## config.mk

```make
export PLATFORM = ihp-sg13g2
export DESIGN_NAME = wb_stage_reg
export DESIGN_NICKNAME = d
export VERILOG_FILES = /design/src/rtl/wb_stage_reg_pkg.sv /design/src/rtl/wb_stage_reg_wd_mux.sv /design/src/rtl/wb_stage_reg.sv
export SDC_FILE = /design/constraint.sdc
export NUM_CORES = 1
export LEC_CHECK = 0
export BUFFER_PORTS_ARGS = -buffer_cell sg13g2_buf_4
export CORE_MARGIN = 20
export CORE_UTILIZATION = 60
export CTS_CLUSTER_DIAMETER = 40
export DETAILED_ROUTE_END_ITERATION = 8
export PLACE_DENSITY_LB_ADDON = 0.3
export SYNTH_ARGS = -nofsm -noshare
export SYNTH_HDL_FRONTEND = slang
export SYNTH_SLANG_ARGS = --single-unit
```

## constraint.sdc

```tcl
create_clock -name clk -period 2.4 [get_ports clk]
set_input_delay 0.12 -clock clk [delete_from_list [all_inputs] [get_ports clk]]
set_output_delay 0.12 -clock clk [all_outputs]
set_load 0.005 [all_outputs]
```

## src/rtl/wb_stage_reg_pkg.sv

```systemverilog
// -----------------------------------------------------------------------------
// wb_stage_reg_pkg
// Shared definitions for the MEM->WB stage register and the hazard unit:
// write-data source codes, the default link offset, default widths and the
// default-width entry record.
// -----------------------------------------------------------------------------
package wb_stage_reg_pkg;

    localparam int DW_DEF       = 32;
    localparam int AW_DEF       = 5;
    localparam int TW_DEF       = 3;
    localparam int LINK_OFS_DEF = 8;

    // Write-data source select
    typedef enum logic [1:0] {
        WD_DR = 2'd0,
        WD_AO = 2'd1,
        WD_PC = 2'd2,
        WD_MD = 2'd3
    } wd_sel_e;

    // One held instruction at default widths (as seen by the hazard unit)
    typedef struct packed {
        logic [DW_DEF-1:0] ir;
        logic [DW_DEF-1:0] pc;
        logic [DW_DEF-1:0] dr;
        logic [DW_DEF-1:0] ao;
        logic [AW_DEF-1:0] a3;
        logic [TW_DEF-1:0] tnew;
        logic [DW_DEF-1:0] wd;
    } wb_entry_t;

endpackage

```

## src/rtl/wb_stage_reg_wd_mux.sv

```systemverilog
// -----------------------------------------------------------------------------
// wb_stage_reg_wd_mux
// Combinational write-data select, including the link-address adder.
// Ports:
//   sel  in  2   write-data source (wd_sel_e)
//   pc   in  DW  instruction PC
//   dr   in  DW  memory read data
//   ao   in  DW  ALU result
//   md   in  DW  mult/div result
//   wd   out DW  selected write data
// -----------------------------------------------------------------------------
module wb_stage_reg_wd_mux
    import wb_stage_reg_pkg::*;
#(
    parameter int DW       = DW_DEF,
    parameter int LINK_OFS = LINK_OFS_DEF
) (
    input  logic [1:0]    sel,
    input  logic [DW-1:0] pc,
    input  logic [DW-1:0] dr,
    input  logic [DW-1:0] ao,
    input  logic [DW-1:0] md,
    output logic [DW-1:0] wd
);

    always_comb begin
        wd = dr;
        case (wd_sel_e'(sel))
            WD_DR: wd = dr;
            WD_AO: wd = ao;
            // Link address; carry out of the top bit is dropped
            WD_PC: wd = pc + DW'(LINK_OFS);
            WD_MD: wd = md;
        endcase
    end

endmodule

```

## src/rtl/wb_stage_reg.sv

```systemverilog
// -----------------------------------------------------------------------------
// wb_stage_reg
// MEM->WB pipeline register with valid/ready handshake and a one-entry skid
// buffer. Write data is resolved at capture; Tnew ages by one (saturating at
// zero) on every edge an instruction is held. flush kills both entries.
// Ports:
//   clk, rst_n                       clock, async active-low reset
//   in_valid / in_ready              upstream handshake
//   ir, pc, dr, ao, md, a3, tnew,
//   wd_sel                           MEM-stage beat
//   flush                            synchronous kill of held entries
//   out_valid / out_ready            downstream handshake (main entry)
//   ir_w, pc_w, dr_w, ao_w, wd_w,
//   a3_w, tnew_w, reg_we_w           main-entry payload to writeback/hazard
// -----------------------------------------------------------------------------
module wb_stage_reg
    import wb_stage_reg_pkg::*;
#(
    parameter int DW       = DW_DEF,
    parameter int AW       = AW_DEF,
    parameter int TW       = TW_DEF,
    parameter int LINK_OFS = LINK_OFS_DEF
) (
    input  logic          clk,
    input  logic          rst_n,
    input  logic          in_valid,
    output logic          in_ready,
    input  logic [DW-1:0] ir,
    input  logic [DW-1:0] pc,
    input  logic [DW-1:0] dr,
    input  logic [DW-1:0] ao,
    input  logic [DW-1:0] md,
    input  logic [AW-1:0] a3,
    input  logic [TW-1:0] tnew,
    input  logic [1:0]    wd_sel,
    input  logic          flush,
    output logic          out_valid,
    input  logic          out_ready,
    output logic [DW-1:0] ir_w,
    output logic [DW-1:0] pc_w,
    output logic [DW-1:0] dr_w,
    output logic [DW-1:0] ao_w,
    output logic [DW-1:0] wd_w,
    output logic [AW-1:0] a3_w,
    output logic [TW-1:0] tnew_w,
    output logic          reg_we_w
);

    typedef struct packed {
        logic [DW-1:0] ir;
        logic [DW-1:0] pc;
        logic [DW-1:0] dr;
        logic [DW-1:0] ao;
        logic [AW-1:0] a3;
        logic [TW-1:0] tnew;
        logic [DW-1:0] wd;
    } entry_t;

    function automatic logic [TW-1:0] sat_dec(input logic [TW-1:0] t);
        return (t == '0) ? '0 : t - TW'(1);
    endfunction

    logic [DW-1:0] wd_p0;
    entry_t        beat_p0;
    entry_t        main_p1;
    entry_t        skid_p1;
    logic          vld_main_p1;
    logic          vld_skid_p1;
    logic          accept;
    logic          pop;

    // ---- Stage p0: capture-side resolution of the incoming beat ----
    wb_stage_reg_wd_mux #(
        .DW       (DW),
        .LINK_OFS (LINK_OFS)
    ) u_wd_mux (
        .sel (wd_sel),
        .pc  (pc),
        .dr  (dr),
        .ao  (ao),
        .md  (md),
        .wd  (wd_p0)
    );

    always_comb begin
        beat_p0      = '0;
        beat_p0.ir   = ir;
        beat_p0.pc   = pc;
        beat_p0.dr   = dr;
        beat_p0.ao   = ao;
        beat_p0.a3   = a3;
        beat_p0.tnew = sat_dec(tnew);
        beat_p0.wd   = wd_p0;
    end

    // in_ready looks only at registered skid state, never at out_ready
    assign in_ready = rst_n && !vld_skid_p1 && !flush;
    assign accept   = in_valid && in_ready;
    assign pop      = vld_main_p1 && out_ready;

    // ---- Stage p1: main and skid entries ----
    always_ff @(posedge clk or negedge rst_n) begin
        if (!rst_n) begin
            main_p1     <= '0;
            skid_p1     <= '0;
            vld_main_p1 <= 1'b0;
            vld_skid_p1 <= 1'b0;
        end else if (flush) begin
            main_p1     <= '0;
            skid_p1     <= '0;
            vld_main_p1 <= 1'b0;
            vld_skid_p1 <= 1'b0;
        end else if (!vld_main_p1 || (pop && !vld_skid_p1)) begin
            // Main free this edge: take the beat or go empty (zeroed fields)
            vld_main_p1 <= accept;
            main_p1     <= accept ? beat_p0 : '0;
        end else if (pop) begin
            // Skid drains into main; no beat was accepted since in_ready was 0
            main_p1      <= skid_p1;
            main_p1.tnew <= sat_dec(skid_p1.tnew);
            skid_p1      <= '0;
            vld_skid_p1  <= 1'b0;
        end else begin
            // Main held: age it; absorb one beat into skid, or age a held skid
            main_p1.tnew <= sat_dec(main_p1.tnew);
            if (accept) begin
                skid_p1     <= beat_p0;
                vld_skid_p1 <= 1'b1;
            end else if (vld_skid_p1) begin
                skid_p1.tnew <= sat_dec(skid_p1.tnew);
            end
        end
    end

    assign out_valid = vld_main_p1;
    assign ir_w      = main_p1.ir;
    assign pc_w      = main_p1.pc;
    assign dr_w      = main_p1.dr;
    assign ao_w      = main_p1.ao;
    assign wd_w      = main_p1.wd;
    // Fields are zeroed whenever main is empty, so these read 0 when invalid
    assign a3_w      = main_p1.a3;
    assign tnew_w    = main_p1.tnew;
    assign reg_we_w  = vld_main_p1 && (main_p1.a3 != '0);

endmodule

```

### Yosys cells after proc, flatten, opt, wreduce, memory -nomap -nowiden

Cells that the tools add are included.

| word-level totals | value |
|---|---|
| input port bits | 175 |
| register bits after elaboration | 338 |

| operators by class | value |
|---|---|
| multiplexer cells | 23 |
| reductions and logical operators | 21 |
| add/sub/neg operators | 4 |
| eq/ne operators | 4 |

Operators by type and width:

| operator | number |
|---|---|
| $mux 168 | 6 |
| $mux 133 | 2 |
| $pmux 32 s4 | 1 |
| $mux 32 | 2 |
| $add 32x4->32 const B | 1 |
| $mux 3 | 6 |
| $logic_not 3->1 | 3 |
| $sub 3x1->3 const B | 3 |
| $logic_and 1x1->1 | 6 |
| $mux 1 | 6 |
| $reduce_bool 3->1 | 2 |
| $reduce_bool 5->1 | 1 |
| $eq 2x2->1 const B | 2 |
| $reduce_and 2->1 | 2 |
| $reduce_bool 4->1 | 1 |
| $logic_not 1->1 | 3 |
| $eq 2x1->1 const B | 1 |
| $logic_not 2->1 | 1 |
| $ne 2x2->1 const B | 1 |
| $reduce_bool 2->1 | 1 |
| $logic_or 1x1->1 | 1 |

### Depth between registers and ports, before layout

Gate-level depths: netlist (run 1).

| logic depth | value |
|---|---|
| depth in word-level cells | 8 |
| gate-level depth with buffers | 10 |
| depth with buffers taken out | 5 |

### Modules after synthesis

A second synthesis (run 1) with hierarchy kept.

| second synthesis, totals | value |
|---|---|
| cells, all modules | 1908 |
| area, all modules | 32164.3 sq um |

By module, submodules not included:

| module | area an instance (sq um) | cells each | instances | sequential area each (sq um) |
|---|---|---|---|---|
| wb_stage_reg | 29385.2 | 1699 | 1 | 16558.2 |
| wb_stage_reg_wd_mux | 2779.1 | 209 | 1 | 0.0 |

### Least setup slack after synthesis (run 1)

OpenSTA, ideal clock, no wires.

| timing | value |
|---|---|
| kind | input to register |
| start | input pc[4] |
| end | register main_p1 (netlist bit wd_w[30]) |
| buffers on the path | 2 |
| arrival time | 1.224 ns |
| slack | 1.038 ns |
| setup time | 0.138 ns |
| data required time | 2.262 ns |
| cell stages on the path | 7 |
| path through | buf_8 nand4_1 or4_1 buf_4 nor4_2 mux2_2 a221oi_1 |

| between the ends | value |
|---|---|
| cells in the longest elaborated chain, start to end | 5 |

Ends and longest elaborated chain:

| item | RTL line | text |
|---|---|---|
| from (decl) | wb_stage_reg.sv:29 | `input logic [DW-1:0] pc,` |
| $add 32x4->32 | wb_stage_reg_wd_mux.sv:32 | `WD_PC: wd = pc + DW'(LINK_OFS);` |
| $pmux 32 s4 | wb_stage_reg_wd_mux.sv:28 | `case (wd_sel_e'(sel))` |
| $mux 168 | wb_stage_reg.sv:116 | `main_p1 <= accept ? beat_p0 : '0;` |
| $mux 168 | wb_stage_reg.sv:113 | `end else if (!vld_main_p1 \|\| (pop && !vld_skid_p1)) begin` |
| $mux 168 | wb_stage_reg.sv:108 | `end else if (flush) begin` |
| to (signal assigned) | wb_stage_reg.sv:116 |  |
| to (signal assigned) | wb_stage_reg.sv:119 | `main_p1 <= skid_p1;` |
| to (decl) | wb_stage_reg.sv:65 | `entry_t main_p1;` |

No other way between the ends.
A chain may end at the register's enable or synchronous reset.

### Final worst setup path (run 1)

| timing | value |
|---|---|
| start | input flush |
| end | register main_p1 (netlist bit ao_w[26]) |

| between the ends | value |
|---|---|
| cells in the longest elaborated chain, start to end | 6 |
| elaborated cells on any way between the ends | 7 |

Ends and longest elaborated chain:

| item | RTL line | text |
|---|---|---|
| from (decl) | wb_stage_reg.sv:36 | `input logic flush,` |
| $logic_not 1->1 | wb_stage_reg.sv:97 | `assign in_ready = rst_n && !vld_skid_p1 && !flush;` |
| $logic_and 1x1->1 | wb_stage_reg.sv:97 |  |
| $logic_and 1x1->1 | wb_stage_reg.sv:98 | `assign accept = in_valid && in_ready;` |
| $mux 168 | wb_stage_reg.sv:116 |  |
| $mux 168 | wb_stage_reg.sv:113 |  |
| $mux 168 | wb_stage_reg.sv:108 |  |

Several ways; a longest one is shown, not always the timed one.

==> results of run 1 <==
==> worst max-delay path by stage <==
stage,startpoint,to,slack [ps],depth (start not counted)
detailed placement,rst_n,dr_w[22],410,9
finish,flush,ao_w[26],290,10
global placement,rst_n,dr_w[22],520,9
floorplan,pc[4],wd_w[30],1040,7
CTS,vld_skid_p1,dr_w[31],400,8
global route,vld_skid_p1,dr_w[31],140,8
==> metrics by stage <==
step           instance area [sq um]  hold slack, ps  worst slack [ps]  instances
6_report                       42600            61.2               290       2534
5_1_grt                        42600            55.7               139       2534
4_1_cts                        42600            28.3               403       2534
3_5_place_dp                   35300             278               407       2255
3_3_place_gp                   35300             272               517       2255
2_1_floorplan                  30100             217              1040       1823
==> cells in the mapped netlist, types with 7 or more instances <==
cell type	count
a21o_1	20
a21oi_1	37
a221oi_1	8
a22oi_1	305
and2_1	19
buf_1	94
buf_2	45
buf_4	7
buf_8	20
dfrbpq_1	338
inv_1	312
mux2_1	10
mux4_1	17
nand2_1	201
nand2b_1	14
nand3_1	21
nand4_1	19
nor2_1	44
nor2b_1	10
nor3_1	20
nor4_1	18
o21ai_1	207
xnor2_1	8
==> area by class of cell <==
cell class | instances | area, sq um
Inverter | 312 | 1700
Sequential cell | 338 | 16600
Clock inverter | 30 | 232
Timing Repair Buffer | 737 | 9120
Multi-Input combinational cell | 1006 | 10200
Clock buffer | 111 | 4800
Fill cell | 1307 | 6460
==> routing by layer <==
| metal | GRT usage [%] | vias up | wire (um) |
|---|---|---|---|
| Metal3 | 25.2 | 1652 | 39300 |
| Metal5 | 0.0844 | - | 363 |
| Metal4 | 4.11 | 63 | 13500 |
| Metal1 | - | 7904 | - |
| Metal2 | 44.4 | 8624 | 43700 |
==> what timing repair did <==
action,4_1_cts,5_1_grt
resized for setup,0,0
endpoints found under the hold margin,274,0
hold buffers,138,0
==> power by group through the flow <==
| stage | Combinational, mW | Sequential (mW) | Clock (mW) |
|---|---|---|---|
| after floorplan | 0.402 | 7.94 | 0 |
| after global placement | 0.958 | 7.95 | 0 |
| after detailed placement | 0.979 | 7.95 | 0 |
| after CTS | 1.15 | 7.90 | 8.82 |
| after global routing | 1.27 | 7.91 | 9.11 |
| final | 1.21 | 7.90 | 8.92 |
==> flip-flops by register name, summed over array words and instances (netlist names) <==
register,flops
skid_p1,168
ao_w,32
dr_w,32
ir_w,32
pc_w,32
wd_w,32
a3_w,5
tnew_w,3
out_valid,1
vld_skid_p1,1
==> cells by family (layout without fill, tap and decap cells) <==
logic type / Yosys count / after routing / synth area share, %
xor gates and xnor gates: 9 / 9 / 0.434
buffers and inverters: 479 / 1190 / 11.3
AOI/OAI and AO/OA: 577 / 577 / 19.6
muxes: 29 / 29 / 2.88
DFF: 338 / 338 / 55.0
and+or+nand+nor: 391 / 391 / 10.8
==> worst max-delay path: cells and delay by family <==
| family | cells | cell delay (ps) |
|---|---|---|
| and+or+nand+nor | 4 | 880 |
| AOI/OAI and AO/OA | 1 | 130 |
| buffers and inverters | 5 | 1240 |
==> metrics.md, run 1 <==
| Metric | Value |
|---|---|
| Status | `complete, but fails checks` |
| Failing checks | `max-fanout violations` |
| IR drop worst, VDD | `13.9 mV` |
| R2r setup slk | `310 ps` |
| Hold crit path type | `in2reg` |
| Root Driver | `buf_8` |
| Total congestion overflow | `0` |
| Effective utilization at floorplan | `61.5%` |
| Final core utilization | `86.8%` |
| Hold Crit Start | `tnew[1]` |
| Pin slew with the least headroom to its limit | `513 ps` |
| Clk_skew | `11.9 ps` |
| Max_cap viols | `0` |
| IO buf count | `345` |
| Pwr/cell area | `423 nW/um^2` |
| Startpoint Class | `input pin` |
| Most Frequent Cell on Critical Path | `buf_1` |
| Most common cell after layout, fill and taps aside | `buf_4` |
| Largest net degree at the start of global routing | `17` |
| Total internal power | `14.8 mW` |
| Yosys top cell by area | `dfrbpq_1` |
| Routed Wire Length | `97000 um` |
| Part of the power in registers | `43.8%` |
| CP max stage delay | `410 ps` |
| Top_reg_cell synth | `dfrbpq_1` |
| Crit-path max FO | `8` |
| Reg-to-reg startpoint | `vld_skid_p1` |
| Max Fclk | `0.474 GHz` |
| Vias in the first global route | `17677` |
| DRC Markers | `0` |
| Synthesized cell area | `30100 sq um` |
| H-Tree Depth | `4` |
| Initial antenna violation count | `0` |
| P&R area growth vs syn | `41.3%` |
| Hold Path Stages | `4` |
| Worst r2r path cells | `8` |
| Synth warn | `1` |
| Period utilization | `87.9%` |
| Post-synth top area share | `55.0%` |
| Drt first pass iters | `5` |
| Number of CTS-inserted buffers | `82` |
| CTS Buffer Depth | `3` |
| Fin nets | `2652` |
| Average size of a mapped cell | `16.5 sq um` |
| Row count | `58` |
| Critical Path, Cell by Cell | `dlygate4sd3_1 -> buf_4 -> nor2_1 -> nand2_1 -> buf_1 -> nor2b_1 -> buf_1 -> buf_1 -> nand2_1 -> a22oi_1` |
| Clock tree from TritonCTS | `done` |
| CP Class | `in2reg` |
| Final Hold Fails | `0` |
| Dpl hpwl | `63300 um` |
| Slew headroom | `79.6%` |
| Largest cells by area after synthesis | `dfrbpq_1 55%, a22oi_1 11%, o21ai_1 6.2%` |
| Clk network pwr share | `49.5%` |
| Switch share | `17.8%` |
| Total power | `18.0 mW` |
| N_diodes | `0` |
| Routability Congestion | `0.599` |
| Die Area | `69800 sq um` |
| Synth unique cells | `34` |
| Die height | `264 um` |
| CP max-delay cell | `nor2b_1` |
| Clock Latency Late Sink | `400 ps` |
| Reg2reg end | `ao_w[26]` |
| Most frequent cells in the layout | `345 x buf_4, 338 x dfrbpq_1, 324 x inv_1` |
| Final ANT Viol Nets | `0` |
| Arrival time worst endpoint | `2370 ps` |
| Hold EP | `tnew_w[1]` |
| Num ports | `346` |
| CORE AREA | `49000 sq um` |
| Post-synthesis register bit count | `338` |
| Combinational Power Share | `6.7%` |
| Wire length per cell | `38.3 um` |
| Syn Inst Count | `1823` |
| P_sw | `3.20 mW` |
| Sequential area share after synthesis | `55.0%` |
| Via/cell ratio | `7.20` |
| Gr usage total | `17.8%` |
| Worst-path clk slew | `30 ps` |
| Drt initial violations | `2179` |
| Leakage power | `904 nW` |
| First-pass GRT wire length | `142000 um` |
| Final setup fails | `0` |
| Fin Setup TNS | `0 ps` |
| Clock Sinks | `338` |
| Share of post-route cells with drive strength above 1 | `19.3%` |
| Well tap count | `0` |
| Max Slew Vio Count | `0` |
| Die X | `264 um` |
| Post-CTS setup buffers | `0` |
| Tmin final | `2110 ps` |
| Max-fanout violation count | `1` |
| RSZ-0062 raised after global routing | `false` |
| DR vias | `18243` |
| Syn_nets | `1998` |
| CP endpoint kind | `flop` |
| Crit path required time | `2660 ps` |
(Power assumes the default switching activity.)
==> inputs of run 2 (changes only) <==
--- a/config.mk
+++ b/config.mk
@@ -6,6 +6,7 @@
 export NUM_CORES = 1
 export LEC_CHECK = 0
 export BUFFER_PORTS_ARGS = -buffer_cell sg13g2_buf_4
+export CORE_ASPECT_RATIO = 1.5
 export CORE_MARGIN = 20
 export CORE_UTILIZATION = 60
 export CTS_CLUSTER_DIAMETER = 40
==> run 2 against run 1 <==
The run now ends clean. Final area is 4.7% lower. Sequential power about the same. Via count down 2.1%. Routed wire length down 3.4%. Setup slack improved by 99 ps. Critical path type is now reg2reg. First-iteration DRC count is 14% lower. Fmax is 4.9% higher. Non-clock buffer count fell by 2. Clock power down 35%. Count of clock-buffer cells in the layout shrank 40. Global-route usage decreased by 0.63 points. Sequential cell count unchanged.
==> metrics.md, run 2 (same netlist as run 1, synthesis figures left out) <==
| Metric | Value |
|---|---|
| Critical Path Start | `out_valid` |
| Number of CTS-inserted buffers | `58` |
| Total internal power | `12.3 mW` |
| Reg with most FFs | `skid_p1` |
| Well tap count | `0` |
| Num ports | `346` |
| R2r setup slk | `390 ps` |
| Tmin final | `2010 ps` |
| Max Slew Vio Count | `0` |
| Post-route cell area | `40600 sq um` |
| DR vias | `17866` |
| Worst-path clk slew | `30 ps` |
| Metal3 WL post-DR | `37900 um` |
| Arrival time worst endpoint | `2230 ps` |
| Reg-to-reg startpoint | `out_valid` |
| WL Metal4 | `11900 um` |
| Clk_skew | `14.3 ps` |
| Most common cell after layout, fill and taps aside | `buf_4` |
| Clock Latency Late Sink | `350 ps` |
| Status | `finished clean` |
| Clock Sinks | `338` |
| Final ANT Viol Nets | `0` |
| Post-CTS setup buffers | `0` |
| DRC Markers | `0` |
| CORE AREA | `49000 sq um` |
| Wire length per cell | `37.8 um` |
| IO buf count | `345` |
| Initial antenna violation count | `0` |
| Pin slew with the least headroom to its limit | `579 ps` |
| Max Fclk | `0.497 GHz` |
| Row count | `71` |
| Drt first pass iters | `5` |
| Worst setup path endpoint | `skid_p1[79]` |
| Clock tree from TritonCTS | `done` |
| Final setup fails | `0` |
| Die Area | `70100 sq um` |
| Max-fanout violation count | `0` |
| CTS Buffer Depth | `3` |
| Root Driver | `buf_8` |
| Flip-flop count of the largest register after layout | `168` |
| CP Class | `reg2reg` |
| Total congestion overflow | `0` |
| Reg2reg end | `skid_p1[79]` |
| H-Tree Depth | `3` |
| Startpoint Class | `flop` |
| Dpl hpwl | `64300 um` |
| Leakage power | `950 nW` |
| P&R area growth vs syn | `34.6%` |
| Die X | `223 um` |
| Routability Congestion | `0.606` |
| Period utilization | `83.8%` |
| Share of post-route cells with drive strength above 1 | `17.8%` |
| CP endpoint kind | `flop` |
| Part of the power in registers | `52.9%` |
| Metal2 wire length | `43600 um` |
| Die height | `314 um` |
| P_sw | `2.63 mW` |
| DP Area | `35300 sq um` |
| Combinational Power Share | `8.0%` |
| Final Hold Fails | `0` |
| Clk network pwr share | `39.1%` |
| Max_cap viols | `0` |
| Largest net degree at the start of global routing | `9` |
| Multi-input gate area | `10200 sq um` |
| First-pass GRT wire length | `137000 um` |
| Pwr/cell area | `368 nW/um^2` |
| Fillers | `1536` |
| Via/cell ratio | `7.21` |
| Drt initial violations | `1875` |
| Worst r2r path cells | `7` |
| Hold Path Stages | `4` |
| Vias in the first global route | `17200` |
| RSZ-0062 raised after global routing | `false` |
| Post-CTS Hold Buffers | `134` |
| Hold crit path type | `in2reg` |
| Routed Wire Length | `93600 um` |
| Fin Setup TNS | `0 ps` |
| Crit path required time | `2620 ps` |
| Gr usage total | `17.2%` |
| Reg area | `16600 sq um` |
| Crit-path max FO | `8` |
| Post-cts sizing count | `0` |
| IR drop worst, VDD | `7.58 mV` |
| Switch share | `17.6%` |
| Effective utilization at floorplan | `61.6%` |
| Most frequent cells in the layout | `345 x buf_4, 338 x dfrbpq_1, 318 x inv_1` |
| Fin nets | `2626` |
| Slew headroom | `76.9%` |
==> run 2: changes by cell type in the layout (fill, tap and decap cells not counted), sizes merged <==
cell,previous run,this run
inv,342,328
antennanp,0,1
dlygate4sd3,138,134
buf,710,672
==> run 2: layout make-up <==
| type | count | area share (%) |
|---|---|---|
| inverters | 312 | 4.19 |
| clock inverters | 16 | 0.286 |
| clock buffers | 71 | 7.24 |
| diodes | 1 | 0.0134 |
| multi-input cells | 1006 | 25.1 |
| repair buffers | 735 | 22.4 |
| flip-flops and latches | 338 | 40.8 |
==> run 2: routing by layer <==
metal	GRT usage, %	vias to the layer above	part of all wire [%]
Metal1	-	7826	-
Metal2	43.5	8494	47
Metal3	24.3	1513	40
Metal4	3.15	33	13
Metal5	0	-	0.22
==> run 2: power by group through the flow <==
| stage | Sequential, mW | Combinational [mW] | Clock, mW |
|---|---|---|---|
| floorplan | 7.94 | 0.402 | 0 |
| global placement | 7.95 | 0.966 | 0 |
| detailed placement | 7.95 | 0.985 | 0 |
| CTS | 7.89 | 1.14 | 5.76 |
| global route | 7.90 | 1.26 | 6.00 |
| finish | 7.89 | 1.19 | 5.84 |
==> run 2: worst min path at each step <==
stage	startpoint	end
2_1_floorplan	rst_n	a3_w[0]
3_3_place_gp	skid_p1[17]	skid_p1[17]
3_5_place_dp	skid_p1[16]	skid_p1[16]
4_1_cts	tnew[0]	tnew_w[0]
5_1_grt	tnew[2]	tnew_w[1]
6_report	tnew[0]	tnew_w[0]
==> run 2: through the flow <==
stage          instances  setup slack [ps]  hold slack (ps)  power (mW)  util [%]
2_1_floorplan       1823              1040              217        8.34         -
3_3_place_gp        2257               599              270        8.91      72.1
3_5_place_dp        2257               503              277        8.94      72.1
4_1_cts             2478               469             2.57        14.8      82.8
5_1_grt             2478               245             10.7        15.2      82.8
6_report            2479               390             37.6        14.9      82.9
==> run 2: worst max-delay path: stages (launching register included) <==
cell and delay (ps):
dfrbpq_1 250, nor2b_1 200, nand2_1 220, nor2_1 490, buf_1 300, buf_1 250, a22oi_1 130, inv_1 50
